===== config.mk =====
export PLATFORM = asap7
export DESIGN_NAME = fetch_pc_unit
export DESIGN_NICKNAME = d
export VERILOG_FILES = /design/src/rtl/cpu_pkg.sv /design/src/rtl/branch_cond.sv /design/src/rtl/fetch_pc_unit.sv
export SDC_FILE = /design/constraint.sdc
export NUM_CORES = 1
export LEC_CHECK = 0
export ABC_AREA = 1
export BUFFER_PORTS_ARGS = -buffer_cell BUFx2_ASAP7_75t_R
export CAP_MARGIN = 5
export CORE_ASPECT_RATIO = 1.25
export CORE_MARGIN = 2
export CORE_UTILIZATION = 32
export CORNER = WC
export DETAILED_ROUTE_END_ITERATION = 10
export MAX_ROUTING_LAYER = M5
export PLACE_DENSITY_LB_ADDON = 0.2
export SETUP_SLACK_MARGIN = 50.0
export SKIP_CTS_REPAIR_TIMING = 1
export SLEW_MARGIN = 40
export SYNTH_ARGS = -nofsm -noshare
export SYNTH_HDL_FRONTEND = slang
export SYNTH_SLANG_ARGS = --single-unit

===== constraint.sdc =====
# times in ps, capacitances in fF
create_clock -name CLK -period 460 [get_ports CLK]
set_input_delay 0 -clock CLK [delete_from_list [all_inputs] [get_ports CLK]]
set_output_delay 0 -clock CLK [all_outputs]
set_load 1 [all_outputs]

===== src/rtl/cpu_pkg.sv =====
// cpu_pkg: shared encodings and types for the multi-cycle CPU datapath
package cpu_pkg;
  localparam logic [1:0] PCSRC_ALU    = 2'b00;
  localparam logic [1:0] PCSRC_ALUOUT = 2'b01;
  localparam logic [1:0] PCSRC_JUMP   = 2'b10;
  localparam logic [1:0] PCSRC_HOLD   = 2'b11;
  localparam logic [1:0] COND_EQ = 2'b00;
  localparam logic [1:0] COND_NE = 2'b01;
  localparam logic [1:0] COND_LT = 2'b10;
  localparam logic [1:0] COND_LE = 2'b11;
  localparam logic [31:0] NOP_INSTR = 32'h0000_0000;
  typedef enum logic {FETCH_IDLE, FETCH_BUSY} fetch_state_e;
  function automatic logic [31:0] jump_target(input logic [31:0] pc, input logic [31:0] instr);
    return {pc[31:28], instr[25:0], 2'b00};
  endfunction
endpackage


===== src/rtl/branch_cond.sv =====
// branch_cond: decodes the branch condition select against the ALU flags
module branch_cond
  import cpu_pkg::*;
(
  input  logic [1:0] BorN,
  input  logic       Zero,
  input  logic       Neg,
  output logic       take
);
  always_comb
    take = BorN == COND_EQ ? Zero :
           BorN == COND_NE ? !Zero :
           BorN == COND_LT ? Neg : (Neg | Zero);
endmodule


===== src/rtl/fetch_pc_unit.sv =====
// fetch_pc_unit: PC and IR with ready-handshaked instruction fetch; FETCH_TIMEOUT_EN adds a fetch timeout and sticky FetchErr
module fetch_pc_unit
  import cpu_pkg::*;
#(
  parameter int                ADDR_W   = 32,
  parameter logic [ADDR_W-1:0] RESET_PC = '0,
  parameter int                MAX_WAIT = 15
) (
  input  logic              CLK,
  input  logic              Reset,
  input  logic              PCWrite,
  input  logic              PCWriteCond,
  input  logic [1:0]        PCSource,
  input  logic [1:0]        BorN,
  input  logic              IRWrite,
  input  logic [31:0]       ALUResult,
  input  logic [31:0]       ALUOut,
  input  logic              Zero,
  input  logic              Neg,
  output logic              imem_req,
  output logic [ADDR_W-1:0] imem_addr,
  input  logic              imem_ready,
  input  logic [31:0]       imem_rdata,
  output logic [31:0]       Instr,
  output logic [5:0]        Opcode,
  output logic              Stall,
  output logic              FetchErr
);
  if (MAX_WAIT < 1) begin : g_max_wait_check
    $error("MAX_WAIT must be at least 1");
  end
  logic [ADDR_W-1:0] pc_q, pc_d, addr_q, addr_d, pc_src;
  logic [31:0] ir_q, ir_d;
  fetch_state_e state_q, state_d;
  logic take;
  branch_cond u_cond (.BorN(BorN), .Zero(Zero), .Neg(Neg), .take(take));
  always_comb begin
    pc_src = PCSource == PCSRC_ALU    ? ALUResult[ADDR_W-1:0] :
             PCSource == PCSRC_ALUOUT ? ALUOut[ADDR_W-1:0] :
             PCSource == PCSRC_JUMP   ? ADDR_W'(jump_target(32'(pc_q), ir_q)) : pc_q;
    pc_d = (PCWrite | (PCWriteCond & take)) ? pc_src : pc_q;
  end
`ifdef FETCH_TIMEOUT_EN
  localparam int WAIT_W = $clog2(MAX_WAIT + 1);
  logic [WAIT_W-1:0] wait_q, wait_d;
  logic err_q, err_d, timeout;
`endif
  always_comb begin
    state_d = state_q;
    addr_d  = addr_q;
    ir_d    = ir_q;
`ifdef FETCH_TIMEOUT_EN
    wait_d  = wait_q;
    err_d   = err_q;
    timeout = state_q == FETCH_BUSY && !imem_ready && wait_q == WAIT_W'(MAX_WAIT - 1);
`endif
    if (state_q == FETCH_IDLE) begin
      if (IRWrite) begin
        state_d = FETCH_BUSY;
        addr_d  = pc_q;
`ifdef FETCH_TIMEOUT_EN
        wait_d  = '0;
`endif
      end
    end else if (imem_ready) begin
      state_d = FETCH_IDLE;
      ir_d    = imem_rdata;
    end
`ifdef FETCH_TIMEOUT_EN
    else if (timeout) begin
      state_d = FETCH_IDLE;
      ir_d    = NOP_INSTR;
      err_d   = 1'b1;
    end else
      wait_d = wait_q + 1'b1;
`endif
  end
  always_ff @(posedge CLK or negedge Reset)
    if (!Reset) begin
      pc_q    <= RESET_PC;
      addr_q  <= RESET_PC;
      ir_q    <= '0;
      state_q <= FETCH_IDLE;
`ifdef FETCH_TIMEOUT_EN
      wait_q  <= '0;
      err_q   <= 1'b0;
`endif
    end else begin
      pc_q    <= pc_d;
      addr_q  <= addr_d;
      ir_q    <= ir_d;
      state_q <= state_d;
`ifdef FETCH_TIMEOUT_EN
      wait_q  <= wait_d;
      err_q   <= err_d;
`endif
    end
  assign imem_req  = state_q == FETCH_BUSY;
  assign Stall     = state_q == FETCH_BUSY;
  assign imem_addr = addr_q;
  assign Instr     = ir_q;
  assign Opcode    = ir_q[31:26];
`ifdef FETCH_TIMEOUT_EN
  assign FetchErr  = err_q;
`else
  assign FetchErr  = 1'b0;
`endif
endmodule


===== asap7_excerpts/config.mk =====
# From asap7/config.mk (excerpt)
# A value set with ?= is a default, which the design's own settings replace.
export DONT_USE_CELLS          = *x1p*_ASAP7* *xp*_ASAP7*
export DONT_USE_CELLS          += SDF* ICG*
export IO_PLACER_H             ?= M4
export IO_PLACER_V             ?= M5
export PLACE_DENSITY ?= 0.60
export MIN_ROUTING_LAYER       ?= M2
export MIN_CLK_ROUTING_LAYER   ?= M4
export MAX_ROUTING_LAYER       ?= M7

===== asap7_excerpts/tech.lef =====
# From asap7/lef/asap7_tech_1x_201209.lef (excerpt)
LAYER M2
  TYPE ROUTING ;
  DIRECTION HORIZONTAL ;
  WIDTH 0.018 ;
  PITCH 0.045 0.036 ;
END M2
LAYER M3
  TYPE ROUTING ;
  DIRECTION VERTICAL ;
  PITCH 0.036 ;
  WIDTH 0.018 ;
END M3
LAYER M4
  TYPE ROUTING ;
  DIRECTION HORIZONTAL ;
  PITCH 0.048 ;
  WIDTH 0.024 ;
END M4
LAYER M5
  TYPE ROUTING ;
  DIRECTION VERTICAL ;
  PITCH 0.048 ;
  WIDTH 0.024 ;
END M5
LAYER M6
  TYPE ROUTING ;
  DIRECTION HORIZONTAL ;
  PITCH 0.064 ;
  WIDTH 0.032 ;
END M6
LAYER M7
  TYPE ROUTING ;
  DIRECTION VERTICAL ;
  PITCH 0.064 ;
  WIDTH 0.032 ;
  TYPE ROUTING ;
  DIRECTION VERTICAL ;
END M7
# From asap7/lef/asap7sc7p5t_28_R_1x_220121a.lef (excerpt)
SITE asap7sc7p5t
  CLASS CORE ;
  SIZE 0.054 BY 0.270 ;
END asap7sc7p5t

===== asap7_excerpts/setRC.tcl =====
# From asap7/setRC.tcl (excerpt)
# kohm/um and fF/um, for estimates until the routed wires are extracted.
set_layer_rc -layer M2 -resistance 4.62311E-02 -capacitance 1.84542E-01
set_layer_rc -layer M3 -resistance 3.63251E-02 -capacitance 1.53955E-01
set_layer_rc -layer M4 -resistance 2.03083E-02 -capacitance 1.89434E-01
set_layer_rc -layer M5 -resistance 1.93005E-02 -capacitance 1.71593E-01
set_layer_rc -layer M6 -resistance 1.18619E-02 -capacitance 1.76146E-01
set_layer_rc -layer M7 -resistance 1.25311E-02 -capacitance 1.47030E-01
set_wire_rc -signal -resistance 3.23151E-02 -capacitance 1.73323E-01
set_wire_rc -clock -resistance 5.13971E-02 -capacitance 1.44549E-01

===== asap7_excerpts/cells.lib =====
/* Parts of the Liberty data used for synthesis and timing (excerpt, values as in the source). It
   holds, for a selection of cell families, the type with the most instances after synthesis of run
   1. Some cells of the worst setup path after synthesis of run 1 are included. Some of that path's
   arcs have their delay table, with only the index points near the path's slews and loads. Where
   several tables fit an arc's edges, the slowest sets its delay; tables that set no delay on this
   path are left out. All files have the units and conditions of the first. Other cells, attributes
   and tables are omitted. */
/* asap7/lib/NLDM/asap7sc7p5t_AO_RVT_SS_nldm_211120.lib.gz */
library (asap7sc7p5t_AO_RVT_SS_nldm_211120) {
  delay_model : table_lookup;
  capacitive_load_unit (1,ff);
  leakage_power_unit : "1pW";
  time_unit : "1ps";
  voltage_unit : "1V";
  nom_temperature : 100;
  nom_voltage : 0.63;
  operating_conditions (PVT_0P63V_100C) {
    process : 1;
    temperature : 100;
    voltage : 0.63;
  }
  lu_table_template (delay_template_7x7_x1) {
    variable_1 : input_net_transition;
    variable_2 : total_output_net_capacitance;
  }
  cell (AO21x1_ASAP7_75t_R) {
    area : 0.08748;
    leakage_power () {
      value : 1595.57;
    }
    pin (Y) {
      direction : output;
      function : "(A1 * A2) + (B)";
      timing () {
        related_pin : "B";
        timing_sense : positive_unate;
        timing_type : combinational;
        when : "(!A1 * A2)";
        cell_rise (delay_template_7x7_x1) {
          index_1 ("10, 20, 40, 80");
          index_2 ("0.72, 1.44");
          values ( \
            "21.4816, 26.4092", \
            "25.0036, 29.9268", \
            "30.6768, 35.6699", \
            "38.6171, 43.681" \
          );
        }
      }
    }
    pin (A1) {
      direction : input;
      capacitance : 0.514506;
    }
    pin (A2) {
      direction : input;
      capacitance : 0.528252;
    }
    pin (B) {
      direction : input;
      capacitance : 0.529141;
    }
  }
}
/* asap7/lib/NLDM/asap7sc7p5t_INVBUF_RVT_SS_nldm_220122.lib.gz */
library (asap7sc7p5t_INVBUF_RVT_SS_nldm_211120) {
  lu_table_template (delay_template_7x7_x1) {
    variable_1 : input_net_transition;
    variable_2 : total_output_net_capacitance;
  }
  cell (BUFx2_ASAP7_75t_R) {
    area : 0.0729;
    pin (Y) {
      direction : output;
      function : "A";
      timing () {
        related_pin : "A";
        timing_sense : positive_unate;
        timing_type : combinational;
        cell_fall (delay_template_7x7_x1) {
          index_1 ("10, 20, 40, 80, 160");
          index_2 ("2.88, 5.76, 11.52, 23.04");
          values ( \
            "33.9744, 41.8852, 56.3616, 84.4575", \
            "37.607, 45.5072, 60.0092, 88.1342", \
            "44.6455, 52.5143, 66.8659, 94.9252", \
            "56.051, 64.2226, 78.8034, 106.827", \
            "71.0918, 79.6918, 94.6481, 122.853" \
          );
        }
      }
    }
    pin (A) {
      direction : input;
      capacitance : 0.5065;
    }
  }
  cell (INVx1_ASAP7_75t_R) {
    area : 0.04374;
    leakage_power () {
      value : 707.158;
    }
    pin (Y) {
      direction : output;
      function : "!A";
    }
    pin (A) {
      direction : input;
      capacitance : 0.578766;
    }
  }
}
/* asap7/lib/NLDM/asap7sc7p5t_SEQ_RVT_SS_nldm_220123.lib */
library (asap7sc7p5t_SEQ_RVT_SS_nldm_220123) {
  lu_table_template (delay_template_7x7) {
    variable_1 : input_net_transition;
    variable_2 : total_output_net_capacitance;
  }
  cell (DFFASRHQNx1_ASAP7_75t_R) {
    area : 0.37908;
    leakage_power () {
      value : 4004.39;
    }
    pin (QN) {
      direction : output;
      function : "IQN";
      timing () {
        related_pin : "CLK";
        timing_sense : non_unate;
        timing_type : rising_edge;
        cell_fall (delay_template_7x7) {
          index_1 ("5, 10, 20");
          index_2 ("0.72, 1.44");
          values ( \
            "80.3453, 89.6984", \
            "82.1774, 91.5516", \
            "85.879, 95.2297" \
          );
        }
      }
    }
    pin (CLK) {
      direction : input;
      capacitance : 0.433982;
    }
    pin (D) {
      direction : input;
      capacitance : 0.527811;
    }
    pin (RESETN) {
      direction : input;
      capacitance : 0.704025;
    }
    pin (SETN) {
      direction : input;
      capacitance : 1.02641;
    }
    ff (IQN,IQNN) {
      clear : "!SETN";
      clocked_on : "CLK";
      next_state : "!D";
      preset : "!RESETN";
    }
  }
}
/* asap7/lib/NLDM/asap7sc7p5t_SIMPLE_RVT_SS_nldm_211120.lib.gz */
library (asap7sc7p5t_SIMPLE_RVT_SS_nldm_211120) {
  lu_table_template (delay_template_7x7_x1) {
    variable_1 : input_net_transition;
    variable_2 : total_output_net_capacitance;
  }
  cell (AND2x2_ASAP7_75t_R) {
    area : 0.08748;
    pin (Y) {
      direction : output;
      function : "(A * B)";
      timing () {
        related_pin : "A";
        timing_sense : positive_unate;
        timing_type : combinational;
        cell_fall (delay_template_7x7_x1) {
          index_1 ("10, 20, 40");
          index_2 ("1.44, 2.88");
          values ( \
            "31.3607, 36.1011", \
            "34.9035, 39.6551", \
            "42.3114, 47.0452" \
          );
        }
      }
    }
    pin (A) {
      direction : input;
      capacitance : 0.447496;
    }
    pin (B) {
      direction : input;
      capacitance : 0.490388;
    }
  }
  cell (NAND2x1_ASAP7_75t_R) {
    area : 0.08748;
    leakage_power () {
      value : 1019.9;
    }
    pin (Y) {
      direction : output;
      function : "(!A) + (!B)";
    }
    pin (A) {
      direction : input;
      capacitance : 0.924899;
    }
    pin (B) {
      direction : input;
      capacitance : 0.924444;
    }
  }
  cell (NOR2x1_ASAP7_75t_R) {
    area : 0.08748;
    leakage_power () {
      value : 1352.53;
    }
    pin (Y) {
      direction : output;
      function : "(!A * !B)";
      timing () {
        related_pin : "B";
        timing_sense : negative_unate;
        timing_type : combinational;
        cell_rise (delay_template_7x7_x1) {
          index_1 ("40, 80");
          index_2 ("0.72, 1.44, 2.88");
          values ( \
            "20.4932, 26.8619, 36.9603", \
            "25.4163, 33.7926, 47.462" \
          );
        }
      }
    }
    pin (A) {
      direction : input;
      capacitance : 0.940205;
    }
    pin (B) {
      direction : input;
      capacitance : 0.955654;
    }
  }
}

Word level (Yosys, flattened, before mapping)
Index checks and enable logic that the tools add are counted.
- word-level logic and storage cells: 31
- flip-flop bits (word level): 97
- input port bits: 108
- multiplexer cells: 9
- reduce and logical (&&, ||, !) cells: 9
- eq/ne operators: 4
- bitwise operators: 4
- operators by type and width (operator ; number):
    $mux W32 ; 2
    $mux W28 ; 1
    $reduce_and A2 Y1 ; 4
    $mux W1 ; 6
    $eq A2 B1 Y1 const B ; 2
    $eq A2 B2 Y1 const B ; 2
    $logic_not A2 Y1 ; 2
    $reduce_bool A3 Y1 ; 1
    $or A1 B1 Y1 ; 2
    $reduce_bool A2 Y1 ; 1
    $and A1 B1 Y1 ; 1
    $logic_not A1 Y1 ; 1
    $not A1 Y1 ; 1

Longest topological paths before layout
Gate-level depths: netlist of run 1.
- word-level depth: 7
- gate-level depth with buffers: 8

By module
From an unflattened synthesis of run 1, not the netlist that was laid out.
- cells, all modules: 550
- area, all modules: 76.035 µm²
- modules (own cells, without submodules) (module ; seq. area each (µm²) ; times used ; area an instance (µm²) ; cells an instance):
    fetch_pc_unit ; 36.771 ; 1 ; 75.335 ; 544
    branch_cond ; 0.000 ; 1 ; 0.700 ; 6

Worst setup path before layout of run 1
Ideal clock, no wire load.
- kind: register -> register
- from: register state_q (netlist: Stall)
- to: register addr_q[10] (netlist: imem_addr[10])
- required time: 425.2 ps
- arrival time: 274.3 ps
- period minus slack after synthesis: 309.1 ps
- slack: 150.9 ps
- setup time: 34.8 ps
- cell stages (with the launch flop): 6
- cell sequence: DFFASRHQNx1 > AND2x2 > BUFx2 > BUFx2 > NOR2x1 > AO21x1
- longest elaborated chain between the ends: 2
- RTL lines (what ; line ; RTL):
    from (decl) ; fetch_pc_unit.sv:34 ; fetch_state_e state_q, state_d;
    from (signal assigned) ; fetch_pc_unit.sv:92 ; state_q <= state_d;
    $not A1 Y1 (no source line) ; n/a ;
    $reduce_and A2 Y1 (no source line) ; n/a ;
    to (signal assigned) ; fetch_pc_unit.sv:90 ; addr_q <= addr_d;
    to (decl) ; fetch_pc_unit.sv:32 ; logic [ADDR_W-1:0] pc_q, pc_d, addr_q, addr_d, pc_src;
Every way passes these cells.
A chain may end at the register's enable or synchronous reset.

Final worst setup path of run 1
- from: register state_q (netlist: Stall)
- to: register ir_q[1] (netlist: Instr[1])
- longest elaborated chain between the ends: 1
- RTL lines (what ; line ; RTL):
    $reduce_and A2 Y1 (no source line) ; n/a ;
    to (signal assigned) ; fetch_pc_unit.sv:91 ; ir_q <= ir_d;
    to (decl) ; fetch_pc_unit.sv:33 ; logic [31:0] ir_q, ir_d;
Every way passes these cells.

Cells and area after synthesis of run 1, for the excerpt's cell types
- cells by type (library cell ; number ; area (µm²)):
    INVx1 ; 103 ; 4.505
    DFFASRHQNx1 ; 97 ; 36.771
    AO21x1 ; 64 ; 5.599
    NOR2x1 ; 60 ; 5.249
    NAND2x1 ; 59 ; 5.161
    BUFx2 ; 30 ; 2.187
    AND2x2 ; 3 ; 0.262
    types not in the excerpt (16) ; 127 ; 16.519
    total ; 543 ; 76.253

Slew, load and delay along the worst setup path after synthesis of run 1
Ideal clock, no wire load.
- kind: register -> register
- launch clock arrival: 0.0 ps
- arcs (library cell ; arc ; transitions ; slew at the input (ps) ; fanout ; output load (fF) ; cell delay (ps)):
    DFFASRHQNx1 ; CLK -> QN ; rise -> fall ; 0.0 ; 2 ; 1.02 ; 82.3
    AND2x2 ; A -> Y ; fall -> fall ; 39.1 ; 1 ; 0.51 ; 38.9
    BUFx2 ; A -> Y ; fall -> fall ; 11.4 ; 10 ; 6.85 ; 45.1
    BUFx2 ; A -> Y ; fall -> fall ; 40.8 ; 10 ; 9.54 ; 62.2
    NOR2x1 ; B -> Y ; fall -> rise ; 53.9 ; 1 ; 0.53 ; 20.3
    AO21x1 ; B -> Y ; rise -> rise ; 26.5 ; 1 ; 0.53 ; 25.5
- arrival time: 274.3 ps
- required time: 425.2 ps
- slack: 150.9 ps

==> key figures, run 1 <==
Outcome
  • Status: complete, but fails checks
  • Failing checks: negative hold slack

Finish
  • Multi-input logic area: 31.1 um2
  • Share of cells above drive strength 1: a little under half
  • FF+latch area: between 30 and 40 um2
  • Ant diodes: 0
  • Fillers: between 1000 and 1500
  • Nets: about 1100
  • Area grow syn2layout: 47.4%

Clocking
  • CTS root buffer: BUFx4
  • H-tree depth: 3
  • CTS Buf Count: 9
  • Clock transition at path regs: a little under 50 ps
  • Later-pin clock latency in the skew report: ~99 ps
  • Clk sinks: 97
  • TritonCTS clock tree: done
  • Clk buf depth: 2

Power and ir drop
  • Net Sw Frac: a little over a third
  • Power Dens Cells: about 5400 nW/um2
  • Clk network pwr share: 19.5%
  • Sequential power share: 40.1%
  • Leak pwr: between 1 and 1.5 uW
  • Switching power: around 220 uW
  • VDD IR-drop max: 0.00207 V
  • Comb pwr share: between 40 and 50%
  • Internal power: just under 400 uW

Synth
  • Post-synth top area cell: DFFASRHQNx1
  • Post-synth design cell area: 76.3 um2
  • Flops & latches, synth: 97
  • Adder-cell share of the synthesized area: 0%
  • Sequential-to-total area share from yosys stat: 48.2%
  • Syn Area/Cell: around 0.14 um2
  • Synth top area share: between 40% and 50%
  • Distinct cell type count after synthesis: 23
  • Top_reg_cell synth: DFFASRHQNx1
  • Asr flop ratio synth: 100%
  • Simple-gate share of the synthesized area: 25.6%
  • Syn Inst Count: about 540
  • Count leader, synth: INVx1
  • XOR/XNOR Fraction of Synth Area: 0%
  • Synth warn: 1
  • Largest cells by area after synthesis: DFFASRHQNx1, NAND2x2, AO21x1
  • Largest family of logic cells by synthesized area: simple AND/OR/NAND/NOR gates
  • Compound-Gate Fraction of Synth Area: around 15%
  • Commonest cells post-synth: INVx1, DFFASRHQNx1, AO21x1

STA
  • Setup TNS: 0 ps
  • Crit share post-route: around four fifths
  • Least-Margin Pin Slew: around 180 ps
  • Worst hold slack: -37.8 ps
  • Max-slew violations: 0
  • Period minus WS final: 369 ps
  • Worst Slack Setup Final: approximately 91 ps
  • Setup-failing EPs final: 0
  • Final Hold Fails: 25
  • Relative slew slack: between 40% and 50%
  • RSZ-0062 raised after global routing: false
  • Clock skew: 7.67 ps
  • Fmax: around 2.7 GHz

Placement
  • Placement-stage worst setup slack: 111 ps
  • Hpwl dp: 1580 um
  • IO buf count: 179
  • GP Congestion: about 0.63

Worst setup path
  • Crit path kind: reg2reg
  • Reg2reg start: Stall$_DFF_PN0_
  • Max incr delay on CP: 106 ps
  • CP cell instances: INVx2 > BUFx2 > BUFx6f > AND3x1 > BUFx2 > AO21x1 > BUFx2
  • Critical path arrival: roughly 440 ps
  • Critical path endpoint category: flop
  • R2r endpoint: Instr[1]$_DFFE_PN0P_
  • Worst setup SP type: flop
  • Worst reg-to-reg setup slack: between 90 and 100 ps
  • Crit-path max FO: 12
  • Crit path required time: about 530 ps
  • Cells on worst reg2reg path: 7
  • CP max stage cell: DFFASRHQNx1
  • CP dominant cell by count: BUFx2

Drt
  • Drt drc: 0
  • DR WL/cell: 1.80 um
  • Post-DRT Antenna Nets: 0
  • First-pass iteration count of the detailed router: 4
  • Routed wire length: approximately 2000 um
  • Vias per std cell: between 5 and 6
  • Vias: roughly 6100
  • 1st-iter DRT viols: between 100 and 150

Die
  • Die height: around 21 um
  • Initial core utilization: approximately a third
  • Core area: 233 um2
  • Core Rows: 63
  • Die Wd: approximately 18 um
  • Die area: around 380 um2
  • I/O Pins: around 180

Min path
  • WHS Path Cells: 4
  • Hold Path Origin: ALUOut[10]
  • Type of the most critical hold path: in2reg
  • Worst Hold End: pc_q[10]$_DFFE_PN0P_

Global route
  • Global route total overflow: 0
  • GRT Util Overall: 7.97%
  • Largest net degree at the start of global routing: 33
  • Global-route wire length before repair: between 2000 and 3000 um
  • Vias in the first global route: about 5300

Job
  • Total of max-cap violations: 0
-- registers in the layout, indices dropped and copies added (netlist names) --
signal	count
Instr	32
imem_addr	32
pc_q	32
Stall	1
-- how the worst max path moves through the flow --
stage / startpoint / endpoint / slack (ps)
floorplan: Stall$_DFF_PN0_ / imem_addr[10]$_DFFE_PN0P_ / 151
global placement: Stall$_DFF_PN0_ / Instr[15]$_DFFE_PN0P_ / 113
detailed placement: BorN[1] / pc_q[0]$_DFFE_PN0P_ / 111
CTS: Stall$_DFF_PN0_ / Stall / 94
global route: Stall$_DFF_PN0_ / Instr[20]$_DFFE_PN0P_ / 79
finish: Stall$_DFF_PN0_ / Instr[1]$_DFFE_PN0P_ / 91
-- routing by layer --
layer | wire length (um) | GRT usage [%] | vias up
M5 | 240 | 5.32 | 0
M1 | - | - | 2510
M4 | 184 | 3.04 | 142
M2 | 696 | 11.7 | 3169
M6 | 0 | - | 0
M3 | 921 | 10.6 | 321
M7 | 0 | - | -
-- power groups by stage --
stage	logic, uW	clock network (uW)	registers (uW)
2_1_floorplan	149	0	244
3_3_place_gp	215	0	247
3_5_place_dp	217	0	248
4_1_cts	218	121	243
5_1_grt	262	127	246
6_report	244	118	242
-- placed cells by master (no fill, tap or decap), types with 6 or more instances in the layout --
cell type,count
BUFx2,376
INVx1,102
DFFASRHQNx1,97
TIEHIx1,97
AO21x1,64
NOR2x1,60
NAND2x1,59
NAND2x2,40
AND3x1,32
AO221x2,18
BUFx4,10
AO221x1,8
AO22x1,6
-- cells by family (layout without fill, tap and decap cells) --
kind of cell	Yosys count	after routing
AND/OR/NAND/NOR	196	196
buffers and inverters	142	513
other	2	98
AO/OA/AOI/OAI	106	106
flip-flops	97	97
-- worst max-delay path: cells and delay by family (launching register included) --
family                 cells  cell delay, ps
AOI/OAI and AO/OA          1              21
DFF                        1             106
and+or+nand+nor            1              38
buffers and inverters      5             174
-- layout make-up --
type                       instances  area share, %
clock buffer                      10          0.999
clock inverter                     6          0.986
inverter                         104           4.07
multi-input combinational        302           27.7
sequential                        97           32.7
tap                              126           3.27
tie                               98           3.81
timing repair buffer             393           26.4
-- metrics by stage --
stage,std cells,instance area [um2],hold WS [ps],power (uW),util (%)
2_1_floorplan,639,80.5,-28.2,393,-
3_3_place_gp,924,95.3,42.4,462,40.9
3_5_place_dp,928,96.1,14.3,465,41.2
4_1_cts,944,98.4,-105,582,42.2
5_1_grt,1136,112,-39.5,634,48.2
6_report,1136,112,-37.8,604,48.2
Note: power is estimated with default switching activity, not from simulation.
==> run 2, diff against run 1 <==
ABC_AREA = 0   (was 1)
clock period = 315 ps   (was 460 ps; I/O delays follow)
==> run 2 against run 1 <==
  * First-iteration DRC count decreased by 8.8%
  * Maximum frequency increased by 17%
  * Worst setup slack lost 93 ps
  * Cell count is 3.8% higher
  * Routed wire length up 5.5%
  * Clock power is 37% higher
  * Highest routed layer unchanged
  * Worst hold slack better by 40 ps
  * Die area fell by 2.8%
  * Via count rose by 8.0%
  * The run ends with negative setup slack unresolved
  * Area after synthesis decreased by 3.5%
==> key figures, run 2 <==
Outcome
  • Status: complete, but fails checks
  • Failing checks: negative setup slack

Drt
  • Drt drc: 0 (unchanged)
  • DR WL/cell: 1.83 um (+1.6%)
  • WL M2: 717 um (+3.0%)
  • 1st-iter DRT viols: 124 (-8.8%)
  • Routed wire length: 2150 um (+5.5%)
  • Vias: 6633 (+8.0%)
  • Routed wl M4: 205 um (+11%)
  • First-pass iteration count of the detailed router: 3 (-1)
  • Post-DRT Antenna Nets: 0 (unchanged)
  • Detailed-routed wire length on M3: 1050 um (+14%)
  • Vias per std cell: 5.63 (+4.1%)

Global route
  • Global-route wire length before repair: 2810 um (-2.6%)
  • Largest net degree at the start of global routing: 41 (+24%)
  • Global route total overflow: 0 (unchanged)
  • GRT Util Overall: 7.98% (about the same)
  • Vias in the first global route: 5295 (-0.38%)

Job
  • Total of max-cap violations: 0 (unchanged)

STA
  • Fmax: 3.16 GHz (+17%)
  • Max-slew violations: 0 (unchanged)
  • RSZ-0062 raised after global routing: true
  • Relative slew slack: 42.3% (-2.7 points)
  • Worst Slack Setup Final: -1.19 ps (-92.7 ps)
  • Crit share post-route: 100% (+20 points)
  • Least-Margin Pin Slew: 185 ps (+8.56 ps)
  • Period minus WS final: 316 ps (-52.3 ps)
  • Setup-failing EPs final: 5 (+5)
  • Clock skew: 6.97 ps (-0.699 ps)
  • Worst hold slack: 1.83 ps (+39.6 ps)
  • Final Hold Fails: 0 (-100%)

Clocking
  • CTS Buf Count: 9 (unchanged)
  • Clk sinks: 97 (unchanged)
  • H-tree depth: 3 (unchanged)
  • CTS root buffer: BUFx4
  • Later-pin clock latency in the skew report: 97 ps (-2 ps)
  • Clk buf depth: 2 (unchanged)
  • Clock transition at path regs: 44 ps (-5 ps)
  • TritonCTS clock tree: done

Synth
  • Syn Area/Cell: 0.145 um2 (+3.2%)
  • Post-synth top area cell: DFFASRHQNx1
  • Flops & latches, synth: 97 (unchanged)
  • Synth top area share: 50.0% (+1.7 points)
  • Distinct cell type count after synthesis: 26 (+13%)
  • Sequential-to-total area share from yosys stat: 50.0% (+1.7 points)
  • Post-synth design cell area: 73.6 um2 (-3.5%)
  • Largest cells by area after synthesis: DFFASRHQNx1, AO21x1, AOI21x1
  • Synth warn: 1 (unchanged)
  • Syn Inst Count: 508 (-6.4%)
  • Asr flop ratio synth: 100% (unchanged)
  • Top_reg_cell synth: DFFASRHQNx1
  • Count leader, synth: DFFASRHQNx1
  • Commonest cells post-synth: DFFASRHQNx1, INVx1, AO21x1

Power and ir drop
  • Power Dens Cells: 8210 nW/um2 (+53%)
  • Total power: 967 uW (+60%)
  • Leak pwr: 1.18 uW (+10%)
  • VDD IR-drop max: 0.00270 V (+30%)

Worst setup path
  • Critical path endpoint category: flop
  • Crit-path max FO: 7 (-5)
  • Worst setup SP type: flop
  • Critical path arrival: 386 ps (-54 ps)
  • CP dominant cell by count: BUFx6f
  • Crit path required time: 385 ps (-147 ps)
  • Crit path kind: reg2reg
  • Max incr delay on CP: 107 ps (about the same)
  • CP cell instances: BUFx3 > INVx4 > BUFx6f > AND2x4 > BUFx6f > AO21x1
  • CP max stage cell: DFFASRHQNx1
  • Cells on worst reg2reg path: 6 (-1)

Die
  • Die height: 21.0 um (-1.4%)
  • Die area: 368 um2 (-2.8%)
  • Initial core utilization: 32.6% (-0.12 points)
  • Core area: 226 um2 (-3.1%)
  • I/O Pins: 181 (unchanged)
  • Core Rows: 62 (-1.6%)
  • Die Wd: 17.6 um (-1.4%)

Finish
  • Most common cell after layout, fill and taps aside: BUFx2
  • Nets: 1158 (+4.0%)
  • Share of cells above drive strength 1: 54.5% (+7.5 points)
  • Area grow syn2layout: 59.9%
  • Commonest cells after routing, fill and taps aside: BUFx2, DFFASRHQNx1, TIEHIx1, INVx1, AO21x1
  • Fillers: 1225 (-6.1%)
  • Ant diodes: 0 (unchanged)
  • Utilization after layout: 52.1% (+3.9 points)

Min path
  • WHS Path Cells: 6 (+2)
  • Type of the most critical hold path: in2reg

Placement
  • Hpwl dp: 1560 um (-1.1%)
  • GP Congestion: 0.582 (-7.1%)
  • IO buf count: 179 (unchanged)
==> run 2: cell count changes in the layout (fill, tap and decap cells not counted), sizes merged, moves of 2 or more <==
cell / delta
NAND2: -64
BUF: +85
OAI21: -4
INV: -32
OA21: +30
AO221: -25
CKINVDC: -2
AND2: +29
NOR2: -27
AOI21: +31
OAI22: +27
AO22: -6
==> run 2: area by class of cell <==
cell class	instances	area, um2	share of cell area, %
timing repair buffer	477	37.8	32.1
sequential	97	36.8	31.2
multi-input combinational	296	30.3	25.7
tie	98	4.29	3.64
tap	124	3.62	3.07
inverter	71	3.18	2.70
clock buffer	11	1.27	1.08
clock inverter	5	0.467	0.396
==> run 2: final timing paths <==
check | startpoint | to | slack (ps)
setup / recovery | Stall$_DFF_PN0_ | Instr[3]$_DFFE_PN0P_ | -1
hold / removal | ALUOut[4] | pc_q[4]$_DFFE_PN0P_ | 2
setup reg to reg | Stall$_DFF_PN0_ | Instr[3]$_DFFE_PN0P_ | -1
hold reg to reg | pc_q[26]$_DFFE_PN0P_ | pc_q[26]$_DFFE_PN0P_ | 81
max in group asynchronous | Reset | Instr[30]$_DFFE_PN0P_ | 225
min in group asynchronous | Reset | pc_q[22]$_DFFE_PN0P_ | 3
==> run 2: per-layer routing <==
layer / vias up / share of wire [%] / global-route usage [%]
M1: 2622 / - / -
M3: 349 / 49 / 11.6
M5: 0 / 8.2 / 3.53
M4: 135 / 9.5 / 3.14
M2: 3527 / 33 / 12.0
M7: - / 0 / -
M6: 0 / 0 / -
==> run 2: power breakdown <==
group | internal [uW] | switching, uW | total [uW]
registers | 341 | 45.4 | 386
logic | 241 | 177 | 418
clock network | 64.5 | 97.8 | 162
total | 646 | 320 | 967
==> run 2: kinds of logic (layout without fill, tap and decap cells) <==
group           after synthesis  after routing  share of synthesized area, %
compound gates              161            161                          23.8
simple gates                133            134                          15.9
buf+inv                     114            564                          10.0
flops                        97             97                          50.0
other cells                   2             98                         0.119
xor+xnor                      1              1                         0.238
==> run 2: critical path, delay by kind of cell, from the launching register on <==
kind | cells | cell delay, ps
AO/OA/AOI/OAI | 1 | 28
AND/OR/NAND/NOR | 1 | 36
flip-flops | 1 | 107
buffers and inverters | 4 | 115
==> run 2: stage by stage <==
| step | area, um2 | TNS [ps] | worst slack [ps] | cells |
|---|---|---|---|---|
| after detailed placement | 92.9 | -160 | -9.65 | 885 |
| after floorplan | 78.4 | 0 | 23.1 | 604 |
| after global placement | 92.9 | -81.7 | -4.13 | 885 |
| after CTS | 94.6 | -318 | -15.8 | 901 |
| after global routing | 118 | -152 | -11.0 | 1179 |
| final | 118 | -2.32 | -1.19 | 1179 |
==> run 3, diff against run 2 <==
PLACE_DENSITY = 0.59   (was not set)
PLACE_DENSITY_LB_ADDON = not set   (was 0.2)
==> run 3 against run 2 <==
  * Sequential share of layout area shrank 0.27 points
  * Combinational power increased by 2%
  * Critical endpoint is now Instr[11]$_DFFE_PN0P_
  * The run ends with negative hold slack unresolved
  * Total power is 0.85% higher
  * Non-clock buffer count is 11 higher
  * Worst hold slack got worse by 27 ps
  * Critical path type unchanged
  * Clock power about the same
==> key figures, run 3 (synthesis results as in run 2) <==
Finish
  • Most common cell after layout, fill and taps aside: BUFx2
  • Nets: 1169 (+0.95%)
  • Fillers: 1217 (-0.65%)
  • Area grow syn2layout: 61.4%
  • Multi-input logic area: 29.7 um2 (-1.9%)
  • FF+latch area: 36.8 um2 (unchanged)
  • Post-route insts no fill: 1190 (+0.93%)
  • Share of cells above drive strength 1: 54.0% (-0.47 points)
  • Commonest cells after routing, fill and taps aside: BUFx2, DFFASRHQNx1, TIEHIx1, INVx1, BUFx3
  • Ant diodes: 0 (unchanged)

Power and ir drop
  • Total power: 975 uW (+0.85%)
  • Comb pwr share: 43.7% (+0.4 points)
  • Power Dens Cells: 8210 nW/um2 (about the same)
  • Net Sw Frac: 34.1% (+1.0 points)
  • VDD IR-drop max: 0.00248 V (-8.2%)
  • Switching power: 332 uW (+3.9%)
  • Leak pwr: 1.20 uW (+0.99%)
  • Internal power: 641 uW (-0.67%)
  • Clk network pwr share: 16.7% (about the same)
  • Sequential power share: 39.6% (-0.4 points)

Placement
  • IO buf count: 179 (unchanged)
  • Hpwl dp: 1560 um (-0.12%)
  • Placement-stage worst setup slack: -6.43 ps (+3.22 ps)
  • GP Congestion: 0.584 (+0.24%)
  • # placed instances: 890 (+0.56%)

Die
  • Die area: 368 um2 (unchanged)
  • Die height: 21.0 um (unchanged)
  • Initial core utilization: 32.6% (unchanged)
  • I/O Pins: 181 (unchanged)
  • Core Rows: 62 (unchanged)
  • Core area: 226 um2 (unchanged)
  • Die Wd: 17.6 um (unchanged)

STA
  • Worst Slack Setup Final: 4.97 ps (+6.16 ps)
  • Final Hold Fails: 34 (+34)
  • Relative slew slack: 59.4% (+17 points)
  • RSZ-0062 raised after global routing: true
  • Period minus WS final: 310 ps (-6.16 ps)
  • Max-slew violations: 0 (unchanged)
  • Worst hold slack: -24.7 ps (-26.6 ps)
  • Fmax: 3.23 GHz (+2.0%)
  • Clock skew: 7.69 ps (+0.725 ps)
  • Least-Margin Pin Slew: 130 ps (-54.8 ps)
  • Setup TNS: 0 ps (+2.32 ps)
  • Setup-failing EPs final: 0 (-5)
  • Crit share post-route: 98.4% (-2.0 points)

Clocking
  • Clock transition at path regs: 48 ps (+5 ps)
  • Clk sinks: 97 (unchanged)
  • H-tree depth: 3 (unchanged)
  • CTS Buf Count: 9 (unchanged)
  • Later-pin clock latency in the skew report: 98 ps (about the same)
  • Clk buf depth: 2 (unchanged)
  • TritonCTS clock tree: done
  • CTS root buffer: BUFx4

Global route
  • GRT M2 Usage: 12.3% (+0.28 points)
  • GRT Util Overall: 8.05% (+0.075 points)
  • Top Usage Layer GRT: M2
  • Global route total overflow: 0 (unchanged)
  • M4 Use GR: 2.82% (-0.32 points)
  • M3 Use GR: 11.3% (-0.25 points)
  • Vias in the first global route: 5035 (-4.9%)
  • Global-route wire length before repair: 2800 um (-0.28%)
  • Largest net degree at the start of global routing: 43 (+4.9%)

Drt
  • Vias: 6666 (+0.50%)
  • 1st-iter DRT viols: 127 (+2.4%)
  • DR WL/cell: 1.87 um (+2.4%)
  • Vias per std cell: 5.60 (-0.43%)
  • Drt drc: 0 (unchanged)
  • Post-DRT Antenna Nets: 0 (unchanged)
  • First-pass iteration count of the detailed router: 4 (+1)
  • Routed wire length: 2230 um (+3.3%)

Worst setup path
  • Crit path required time: 386 ps (about the same)
  • Critical path endpoint category: flop
  • Crit-path max FO: 9 (+2)
  • Critical path arrival: 381 ps (-5 ps)
  • Crit path kind: reg2reg
  • Worst setup SP type: flop

Outcome
  • Status: complete, but fails checks
  • Failing checks: negative hold slack

Min path
  • Type of the most critical hold path: in2reg

Job
  • Total of max-cap violations: 0 (unchanged)
[run 3: cell count changes in the layout (fill, tap and decap cells not counted), sizes merged]
cell,change
CKINVDC,+2
BUF,+9
[run 3: worst paths after layout]
| path | to | depth (start not counted) | slack, ps | startpoint |
|---|---|---|---|---|
| max | Instr[11]$_DFFE_PN0P_ | 6 | 5 | Stall$_DFF_PN0_ |
| min in group asynchronous | pc_q[28]$_DFFE_PN0P_ | 5 | 2 | Reset |
| min reg2reg | pc_q[11]$_DFFE_PN0P_ | 1 | 81 | pc_q[11]$_DFFE_PN0P_ |
| max reg2reg | Instr[11]$_DFFE_PN0P_ | 6 | 5 | Stall$_DFF_PN0_ |
| min | pc_q[4]$_DFFE_PN0P_ | 5 | -25 | PCWriteCond |
| max in group asynchronous | Instr[13]$_DFFE_PN0P_ | 5 | 256 | Reset |
[run 3: metal layers]
| metal | up-vias | wire, um |
|---|---|---|
| M5 | 0 | 192 |
| M1 | 2644 | - |
| M3 | 337 | 1090 |
| M6 | 0 | 0 |
| M4 | 133 | 183 |
| M7 | - | 0 |
| M2 | 3552 | 759 |
[run 3: area by class of cell]
cell class	count	area share, %
timing repair buffer	488	32.9
inverter	71	2.68
clock inverter	7	0.994
tap	124	3.04
tie	98	3.61
multi-input combinational	296	25.0
clock buffer	9	0.773
sequential	97	31.0
[run 3: metrics by stage]
stage | hold slack, ps | instance area (um2) | util, %
after floorplan | -28.2 | 78.4 | -
after global placement | 36.3 | 93.1 | 41.2
after detailed placement | 36.4 | 93.1 | 41.2
after CTS | -82.2 | 95.2 | 42.1
after global routing | -30.9 | 119 | 52.5
final | -24.7 | 119 | 52.5
[run 3: worst max-delay path: stages, from the launching register on]
cell	delay, ps
DFFASRHQNx1	103
BUFx3	38
INVx4	15
AND2x6	46
BUFx12f	33
NOR2x1	17
AO21x1	27
[run 3: power groups by stage]
stage                     Clock [uW]  Combinational, uW  Sequential [uW]
after floorplan                    0                191              395
after global placement             0                282              407
after detailed placement           0                284              407
after CTS                        167                285              400
after global routing             176                450              390
final                            163                426              386
